<file path="src/rtl/pc_redirect_unit.sv">
// ---------------------------------------------------------------------------
// pc_redirect_unit
//   Fetch-stage program counter with redirect capture and flush generation.
//
//   Next-PC priority: trap > resolved redirect > pending redirect > sequential.
//   A redirect or trap that arrives while fetch cannot advance is held in
//   pend_pc and applied on the first cycle fetch can advance. A newer event
//   arriving while one is pending replaces it.
//   Each time a non-sequential target is loaded into the PC ("take"), a
//   one-cycle pulse walks down flush[0..FLUSH_STAGES-1], one stage per cycle.
//   The pulse train ignores stall.
//
// Parameters
//   W            PC width
//   RESET_VEC    PC value held in reset
//   INC          sequential increment, added modulo 2^W
//   FLUSH_STAGES number of flush outputs (>= 1)
//
// Ports
//   clk, rst       clock (rising edge), async active-high reset
//   pc_write       PC update enable from hazard unit
//   stall          fetch stall, PC holds while high
//   redir_valid/pc resolved branch/jump redirect, one-cycle pulse
//   trap_valid/pc  trap redirect, one-cycle pulse, beats redir_valid
//   pc             current fetch PC (registered)
//   pc_valid       pc holds a valid fetch address
//   redir_pending  a captured redirect waits to be applied
//   flush          flush[i] kills the wrong-path entry in front-end stage i
// ---------------------------------------------------------------------------
module pc_redirect_unit #(
  parameter int unsigned    W            = 32,
  parameter logic [W-1:0]   RESET_VEC    = '0,
  parameter int unsigned    INC          = 4,
  parameter int unsigned    FLUSH_STAGES = 2
) (
  input  logic                    clk,
  input  logic                    rst,
  input  logic                    pc_write,
  input  logic                    stall,
  input  logic                    redir_valid,
  input  logic [W-1:0]            redir_pc,
  input  logic                    trap_valid,
  input  logic [W-1:0]            trap_pc,
  output logic [W-1:0]            pc,
  output logic                    pc_valid,
  output logic                    redir_pending,
  output logic [FLUSH_STAGES-1:0] flush
);

  typedef enum logic {
    RUN  = 1'b0,
    PEND = 1'b1
  } state_e;

  state_e                state_q, state_d;
  logic [W-1:0]          pc_q, pc_d;
  logic [W-1:0]          pend_pc_q, pend_pc_d;
  logic                  pc_valid_q;
  // vld_pipe_q[0] marks "a take happened at the last edge"; the PC already
  // shows the new target then, so the flush train starts one stage later.
  logic [FLUSH_STAGES:0] vld_pipe_q, vld_pipe_d;

  logic                  adv;
  logic                  evt;
  logic [W-1:0]          evt_pc;
  logic                  take;

  assign adv    = pc_write & ~stall;
  assign evt    = trap_valid | redir_valid;
  // A trap beats a simultaneous redirect; the redirect is simply dropped.
  assign evt_pc = trap_valid ? trap_pc : redir_pc;

  // -------------------------------------------------------------------------
  // Next-state / next-PC selection
  // -------------------------------------------------------------------------
  always_comb begin
    state_d   = state_q;
    pc_d      = pc_q;
    pend_pc_d = pend_pc_q;
    take      = 1'b0;
    case (state_q)
      RUN: begin
        if (evt && adv) begin
          pc_d = evt_pc;
          take = 1'b1;
        end else if (evt) begin
          // Fetch is blocked: park the target until fetch can move.
          pend_pc_d = evt_pc;
          state_d   = PEND;
        end else if (adv) begin
          pc_d = pc_q + W'(INC);
        end
      end
      PEND: begin
        if (evt) begin
          // Newest event replaces the parked one; applied now if possible.
          pend_pc_d = evt_pc;
          if (adv) begin
            pc_d    = evt_pc;
            take    = 1'b1;
            state_d = RUN;
          end
        end else if (adv) begin
          pc_d    = pend_pc_q;
          take    = 1'b1;
          state_d = RUN;
        end
        // No sequential increment while a target is parked.
      end
      default: state_d = RUN;
    endcase
  end

  assign vld_pipe_d = {vld_pipe_q[FLUSH_STAGES-1:0], take};

  // -------------------------------------------------------------------------
  // State registers
  // -------------------------------------------------------------------------
  always_ff @(posedge clk or posedge rst) begin
    if (rst) begin
      state_q    <= RUN;
      pc_q       <= RESET_VEC;
      pend_pc_q  <= '0;
      pc_valid_q <= 1'b0;
      vld_pipe_q <= '0;
    end else begin
      state_q    <= state_d;
      pc_q       <= pc_d;
      pend_pc_q  <= pend_pc_d;
      pc_valid_q <= 1'b1;
      vld_pipe_q <= vld_pipe_d;
    end
  end

  assign pc            = pc_q;
  assign pc_valid      = pc_valid_q;
  assign redir_pending = (state_q == PEND);
  assign flush         = vld_pipe_q[FLUSH_STAGES:1];

endmodule

</file>
<file path="config.mk">
export PLATFORM = ihp-sg13g2
export DESIGN_NAME = pc_redirect_unit
export DESIGN_NICKNAME = d
export VERILOG_FILES = /design/src/rtl/pc_redirect_unit.sv
export SDC_FILE = /design/constraint.sdc
export NUM_CORES = 1
export LEC_CHECK = 0
export ABC_AREA = 1
export BUFFER_PORTS_ARGS = -buffer_cell sg13g2_buf_4
export CORE_MARGIN = 18
export CORE_UTILIZATION = 54
export CTS_CLUSTER_SIZE = 6
export DETAILED_ROUTE_END_ITERATION = 16
export PLACE_DENSITY = 0.92
export SYNTH_ARGS = -nofsm -noshare
export SYNTH_HDL_FRONTEND = slang
export SYNTH_SLANG_ARGS = --single-unit
</file>
<file path="constraint.sdc">
create_clock -name clk -period 3.18 [get_ports clk]
set_input_delay 0.318 -clock clk [delete_from_list [all_inputs] [get_ports clk]]
set_output_delay 0.318 -clock clk [all_outputs]
set_load 0.01 [all_outputs]
</file>
==> results of run 1 <==
[power groups by stage]
stage	Sequential [uW]	Clock, uW	Combinational [uW]
2_1_floorplan	1360	0	195
3_3_place_gp	1350	0	381
3_5_place_dp	1360	0	401
4_1_cts	1350	642	407
5_1_grt	1360	685	444
6_report	1350	638	408
[per-layer routing]
layer / part of all wire / vias to the layer above / track usage
Metal4: 0.072 / 4 / 0.00788
Metal1: - / 1887 / -
Metal3: 0.40 / 238 / 0.148
Metal5: 0.0034 / - / 0
Metal2: 0.52 / 1823 / 0.276
[worst max-delay path: stages (launching register included)]
cell	delay [ns]
dfrbpq_1	0.22
nand3_1	0.18
nor3_2	0.20
nand4_1	0.18
buf_2	0.13
nor3_2	0.14
nand4_1	0.17
buf_2	0.13
nor3_2	0.12
nand4_1	0.24
nor3_2	0.17
nand4_1	0.25
nor3_2	0.22
nand3_1	0.17
nand2b_2	0.05
nand3_1	0.10
a21oi_2	0.07
[area by class of cell]
type | count | area, um2 | share of cell area
flip-flops and latches | 69 | 3380 | 0.373
multi-input cells | 277 | 3010 | 0.332
inverters | 63 | 343 | 0.0378
clock buffers | 17 | 392 | 0.0432
tie cells | 1 | 7.26 | 0.000800
repair buffers | 153 | 1880 | 0.207
clock inverters | 11 | 59.9 | 0.00660
[through the flow]
stage          hold WS, ns   util  total power [uW]  instances
2_1_floorplan        0.184      -              1550        439
3_3_place_gp         0.187  0.694              1730        559
3_5_place_dp         0.186  0.694              1760        559
4_1_cts              0.196  0.731              2400        587
5_1_grt              0.204  0.733              2490        591
6_report             0.196  0.733              2400        591
[sequential cells by signal, summed over array words and instances, names as in the netlist]
name           flops
pc_valid           1
redir_pending      1
pend_pc_q         32
pc                32
vld_pipe_q         3
[repair_timing]
item | in CTS | in global routing
setup buffers | 0 | 4
setup endpoints to repair | 0 | 5
gates resized for setup | 0 | 0
[cell families (layout without fill, tap and decap cells)]
kind of cell,count (synthesis),after routing,share of synthesized area
simple gates,137,137,0.167
compound gates,99,99,0.159
buf+inv,92,244,0.0806
flops,69,69,0.486
mux,41,41,0.107
other cells,1,1,0.00104
[worst paths after layout]
path	startpoint	end	slack (ns)	cells after the start
hold / removal	vld_pipe_q[0]	vld_pipe_q[1]	0.20	0
hold reg to reg	vld_pipe_q[0]	vld_pipe_q[1]	0.20	0
min in group asynchronous	rst	vld_pipe_q[1]	0.41	3
max in group asynchronous	rst	pc[9]	2.14	5
setup reg to reg	pc[3]	pc[31]	0.30	16
setup / recovery	pc[3]	pc[31]	0.30	16
[cells in the mapped netlist (2+ instances only)]
library cell and number:
a21oi_1 15, nor3_2 5, mux2_1 41, dfrbpq_1 69, nor3_1 4, a221oi_1 27
nand3_1 36, nor2b_1 2, nand2b_1 9, o21ai_1 26, nand4_1 5, a22oi_1 30
nand2_1 49, buf_1 28, inv_1 63, nor2_1 25
==> impl_metrics.toml, run 1 <==
[timing]
worst_pin_slew_ns = 0.470
post-route-period-util = 0.904
setup_viol = 0
worst_slack_ns = 0.304
slew_viol_final = 0
tns_ns = 0
drv_fanout = 1
fin_crit_ns = 2.88
relSlewSlack = 0.813
rsz0062_at_grt = "no"
fin_worst_skew_ns = 0.00719
hold_viol = 0
clock.fmax_mhz = 348

[cells_and_area]
layout_common_cells = "buf_4 (106), inv_1 (74), dfrbpq_1 (69), nand2_1 (49), buf_1 (46)"
mostFrequentLayoutCell = "buf_4"
final_nets = 652
synthToLayoutAreaGrowth_pct = 30.3
fillers = 534
finalInstanceArea_um2 = 9070
drive_above_1_share = 0.222
antennaDiodeCount = 0

[place]
placed_cell_area_um2 = 8580
dp_slack_ns = 0.315
hpwl_um = 13100
gp_congestion = 0.553
io_buffers = 105

[floorplan]
start_util = 0.563
die_area_um2 = 22400
dieHeight_um = 150
well_tap_count = 0
core_um2 = 12400
io_pins = 106
rows = 29
dieWidth_um = 150

[global_routing]
track_usage = 0.104
grt_max_degree = 17
first_global_vias = 3768
grt_pass1_wl_um = 25800
grt-ovfl-total = 0
antenna_found_initial = 0

[synthesis]
yosysTopAreaCellShare = 0.486
synth_seq_cells = 69
synthTopCellsByArea = "dfrbpq_1 (49%), mux2_1 (11%), a221oi_1 (5.6%)"
avgSynthCellArea_um2 = 15.8
netlist_area_um2 = 6960
synth-main-ff-cell = "dfrbpq_1"
ys_warn_count = 1
netlist_instances = 439
synth_cell_types = 21
seq_area_frac_synth = 0.486
synth_top_area_cell = "dfrbpq_1"
syn_nets = 509

[clock_network]
clk_latency_ns = 0.34
clkTransAtPathRegs_ns = 0.03
h-tree-depth = 4
cts_sinks = 69
postCtsHoldBufs = 0
cts_root_buf = "buf_4"
cts_tree = "built"
numCtsBuffers = 17
cts_buffer_depth = 2

[route]
wl_metal4_um = 1210
via_per_inst = 6.69
wl_per_cell_um = 28.3
vias = 3952
drt_iter0_drc = 476
wl_metal2_um = 8730
wl_um = 16700
drt_first_pass_iters = 5
drcViolationCount = 0
ant_nets = 0
wl_metal3_um = 6750

[outcome]
outcome = "complete, but fails checks"
violations = "fanout limit"

[power]
switchingPower_uw = 510
p_clk_frac = 0.266
switching_share = 0.213
seqPwrFrac = 0.564
irDropWorstVdd_uv = 5600
p_int_uw = 1890
leakage_uw = 0.278
powerDensity_nw_per_um2 = 264
pwr-share-comb = 0.170

[critical_path]
cp_max_fo = 6
critical_path_class = "reg2reg"
cp-end-kind = "flip-flop"
worst_setup_path_start_kind = "flip-flop"
cp.arrival_ns = 3.09
required_ns = 3.39

[run]
maxCapViolCount = 0

[min_path]
holdCritPathClass = "reg2reg"
Note: power is estimated with default switching activity, not from simulation.
==> run 2, diff against run 1 <==
CORE_MARGIN = 20   (was 18)
==> run 2 against run 1 <==
Against the previous run: the flow still finishes with violations (fanout limit); non-clock buffer count fell by 3; routed wire length rose by 0.82%; sequential share of layout area barely moved; largest power group unchanged; critical path type unchanged; sequential cell count did not move; largest cell class unchanged; register-to-register slack got worse by 0.06 ns; clock skew fell by 0.0042 ns; hold slack improved by 0.0038 ns; setup slack got worse by 0.056 ns; critical endpoint unchanged.
==> impl_metrics.toml, run 2 (synthesis gave the netlist of run 1 again) <==
[outcome]
outcome = "complete, but fails checks"
violations = "fanout limit"

[clock_network]
cts_tree = "built"
clkTransAtPathRegs_ns = 0.03
cts_buffer_depth = 2
postCtsHoldBufs = 0
postCtsSetupBuffers = 0
cts_sinks = 69
h-tree-depth = 4
cts_root_buf = "buf_4"
numCtsBuffers = 17
post_cts_resized = 0
clk_latency_ns = 0.33

[timing]
tns_ns = 0
fin_worst_skew_ns = 0.00303
drv_fanout = 1
clock.fmax_mhz = 341
fin_crit_ns = 2.93
relSlewSlack = 0.797
worst_pin_slew_ns = 0.510
hold_viol = 0
rsz0062_at_grt = "no"
slew_viol_final = 0
setup_viol = 0
post-route-period-util = 0.922

[global_routing]
antenna_found_initial = 0
grt_pass1_wl_um = 25800
track_usage = 0.0974
grt_max_degree = 17
grt-ovfl-total = 0
first_global_vias = 3778

[cells_and_area]
mostFrequentLayoutCell = "buf_4"
final_nets = 649
drive_above_1_share = 0.221
layout_common_cells = "buf_4 (106), inv_1 (74), dfrbpq_1 (69), nand2_1 (49), buf_1 (44)"
antennaDiodeCount = 0
fillers = 508
synthToLayoutAreaGrowth_pct = 30.2

[critical_path]
cp.arrival_ns = 3.15
worst_setup_path_start_kind = "flip-flop"
rr_startpoint = "pc[2]"
r2r-end = "pc[31]"
regToRegSetupSlack_ns = 0.25
reg2regPathDepth = 15
required_ns = 3.40
critical_path_class = "reg2reg"
cp_max_fo = 6
cp-end-kind = "flip-flop"

[place]
hpwl_um = 13000
gp_congestion = 0.566
io_buffers = 105

[route]
drt_first_pass_iters = 4
vias = 3848
wl_per_cell_um = 28.7
ant_nets = 0
drt_iter0_drc = 333
via_per_inst = 6.54
wl_um = 16900
drcViolationCount = 0

[floorplan]
dieWidth_um = 154
start_util = 0.560
core_um2 = 12400
io_pins = 106
dieHeight_um = 154
rows = 29
well_tap_count = 0
die_area_um2 = 23600

[power]
leakage_uw = 0.289
powerDensity_nw_per_um2 = 264
total_power_uw = 2390
irDropWorstVdd_uv = 5370

[min_path]
holdCritPathClass = "reg2reg"
hold_end = "vld_pipe_q[1]"
hold_depth = 0
holdCritStartpoint = "vld_pipe_q[0]"

[run]
maxCapViolCount = 0
==> run 2: changes by cell type in the layout (fill, tap and decap cells not counted), sizes merged <==
cell and delta:
buf -3
==> run 2: through the flow <==
step	cells	util	setup slack [ns]	hold WS, ns	area (um2)
global route	588	0.729	0.0246	0.203	9060
detailed placement	559	0.691	0.386	0.190	8580
finish	588	0.729	0.248	0.199	9060
floorplan	439	-	0.824	0.184	6960
global placement	559	0.691	0.577	0.189	8580
CTS	587	0.727	0.289	0.202	9030
==> run 2: worst max-delay path, cell delays in order, from the launching register on <==
cell and delay, ns:
dfrbpq_1 0.23, nand3_1 0.15, nor3_2 0.17, nand4_1 0.26, nor3_2 0.18, nand4_1 0.29
nor3_2 0.18, nand4_1 0.25, nor3_2 0.16, nand4_1 0.29, nor3_2 0.17, buf_8 0.12
nand3_1 0.15, nand2b_2 0.06, nand3_1 0.09, a21oi_2 0.07
==> run 2: cell type report <==
cell class,instances,area (um2),area share
sequential,69,3380,0.373
clock buffer,17,392,0.0433
timing repair buffer,150,1870,0.206
inverter,63,343,0.0379
tie,1,7.26,0.000801
multi-input combinational,277,3010,0.332
clock inverter,11,59.9,0.00661
==> run 2: worst max-delay path by stage <==
stage / from / endpoint / slack (ns)
5_1_grt: pc[2] / pc[31] / 0.02
2_1_floorplan: pc[3] / pc[31] / 0.82
3_3_place_gp: pc[3] / pc[31] / 0.58
6_report: pc[2] / pc[31] / 0.25
3_5_place_dp: pc[2] / pc[31] / 0.39
4_1_cts: pc[2] / pc[31] / 0.29
==> run 2: layer usage <==
| layer | up-vias | wire length, um | GRT usage |
|---|---|---|---|
| Metal5 | - | 29 | 0 |
| Metal4 | 7 | 1080 | 0.00466 |
| Metal3 | 191 | 6980 | 0.144 |
| Metal2 | 1774 | 8800 | 0.255 |
| Metal1 | 1876 | - | - |
==> run 2: report_power, final <==
group	internal [uW]	switching [uW]
clock	389	251
combinational	204	200
sequential	1290	56.9
total	1890	508
==> run 3, diff against run 2 <==
--- a/config.mk
+++ b/config.mk
@@ -13,3 +13,5 @@
 export DETAILED_ROUTE_END_ITERATION = 16
+export MAX_ROUTING_LAYER = Metal4
 export PLACE_DENSITY = 0.92
+export REMOVE_ABC_BUFFERS = 1
 export SYNTH_ARGS = -nofsm -noshare
--- a/constraint.sdc
+++ b/constraint.sdc
@@ -3,2 +3,2 @@
 set_output_delay 0.318 -clock clk [all_outputs]
-set_load 0.01 [all_outputs]
+set_load 0.005 [all_outputs]
==> run 3 against run 2 <==
Against the previous run: the run still ends with fanout limit unresolved; register-to-register slack improved by 0.07 ns; utilization decreased by 0.18 points; clock skew increased by 0.0054 ns; die area unchanged; sequential power about the same; sequential cell count unchanged; final area decreased by 0.24%; via count decreased by 3.7%; highest routed layer is now Metal4.
==> impl_metrics.toml, run 3 (synthesis gave the netlist of run 1 again) <==
[outcome]
outcome = "complete, but fails checks"
violations = "fanout limit"

[timing]
slew_viol_final = 0
worst_pin_slew_ns = 0.446
post-route-period-util = 0.899
hold_viol = 0
drv_fanout = 1
clock.fmax_mhz = 350
worst_slack_ns = 0.320
setup_viol = 0
rsz0062_at_grt = "no"
fin_worst_skew_ns = 0.00841
fin_crit_ns = 2.86
relSlewSlack = 0.822
tns_ns = 0

[clock_network]
clkTransAtPathRegs_ns = 0.03
cts_sinks = 69
h-tree-depth = 4
numCtsBuffers = 17
cts_root_buf = "buf_4"
cts_tree = "built"
cts_buffer_depth = 2
clk_latency_ns = 0.33

[global_routing]
track_usage = 0.129
grt-ovfl-total = 0
antenna_found_initial = 0
first_global_vias = 3677
grt_max_degree = 17
grt_pass1_wl_um = 24800

[critical_path]
reg2regPathDepth = 15
rr_startpoint = "pc[2]"
required_ns = 3.39
critPathMaxStageDelay_ns = 0.27
path_cells = "nand3_1 -> nor3_2 -> nand4_1 -> nor3_2 -> nand4_1 -> buf_2 -> nor3_2 -> nand4_1 -> nor3_2 -> nand4_1 -> nor3_2 -> nand3_1 -> nand2b_2 -> nand3_1 -> a21oi_2"
regToRegSetupSlack_ns = 0.32
path_buf_inv = 1
cp.arrival_ns = 3.07
path_depth = 15
r2r-end = "pc[31]"
crit_slowest_cell = "nand4_1"
worst_setup_path_start_kind = "flip-flop"
cpLargestDelayFamily = "simple AND/OR/NAND/NOR gates"
cp_max_fo = 6
critical_path_class = "reg2reg"
cp-end-kind = "flip-flop"
crit_top_cell = "nor3_2"

[floorplan]
well_tap_count = 0
dieWidth_um = 154
die_area_um2 = 23600
core_um2 = 12400
dieHeight_um = 154
rows = 29
io_pins = 106
start_util = 0.560

[cells_and_area]
mostFrequentLayoutCell = "buf_4"
final_nets = 648
layout_common_cells = "buf_4 (106), inv_1 (74), dfrbpq_1 (69), nand2_1 (49), buf_1 (43)"
fin_util = 0.728
drive_above_1_share = 0.221
finalInstanceArea_um2 = 9040
antennaDiodeCount = 0
synthToLayoutAreaGrowth_pct = 29.9

[power]
powerDensity_nw_per_um2 = 262
irDropWorstVdd_uv = 4960
leakage_uw = 0.285

[place]
dp_slack_ns = 0.342
placed_cell_area_um2 = 8560
hpwl_um = 12700
gp_congestion = 0.670
io_buffers = 105

[min_path]
hold_end = "vld_pipe_q[1]"
holdCritPathClass = "reg2reg"
holdCritStartpoint = "vld_pipe_q[0]"
hold_depth = 0

[route]
wl_metal2_um = 8250
wl_um = 15900
wl_metal4_um = 987
drt_iter0_drc = 329
drt_first_pass_iters = 4
vias = 3706
wl_per_cell_um = 27.0
drcViolationCount = 0
ant_nets = 0
wl_metal3_um = 6610
via_per_inst = 6.31

[run]
maxCapViolCount = 0
-- run 3: worst max-delay path by stage --
stage / from / end / slack (ns)
finish: pc[2] / pc[31] / 0.32
global route: pc[3] / pc[31] / 0.03
CTS: pc[3] / pc[31] / 0.27
detailed placement: pc[3] / pc[31] / 0.34
global placement: pc[3] / pc[31] / 0.60
floorplan: pc_write / pend_pc_q[31] / 0.44
-- run 3: metrics by stage --
stage	total power [uW]	hold slack, ns	instances
6_report	2370	0.196	587
3_5_place_dp	1740	0.188	556
2_1_floorplan	1530	0.184	410
5_1_grt	2460	0.207	587
4_1_cts	2370	0.198	584
3_3_place_gp	1720	0.186	556
-- run 3: where the power goes --
group          internal, uW  total (uW)  switching, uW
clock network           389         631            242
registers              1290        1350           56.8
logic                   203         385            182
-- run 3: cell type report --
type                            count  area, um2
Fill cell                         544       3380
Sequential cell                    69       3380
Multi-Input combinational cell    277       3010
Timing Repair Buffer              149       1850
Clock buffer                       17        392
Inverter                           63        343
Clock inverter                     11       59.9
Tie cell                            1       7.26
-- run 3: layer usage --
metal / share of wire / GRT usage / vias up
Metal5: 0 / - / -
Metal4: 0.062 / 0.00544 / 0
Metal3: 0.42 / 0.138 / 165
Metal2: 0.52 / 0.240 / 1667
Metal1: - / - / 1874
-- run 3: repair_timing --
| item | CTS | global route |
|---|---|---|
| setup buffers | 0 | 3 |
| endpoints found under the hold margin | 0 | 0 |
| setup endpoints to repair | 0 | 4 |
| resized for setup | 0 | 0 |
| hold buffers | 0 | 0 |
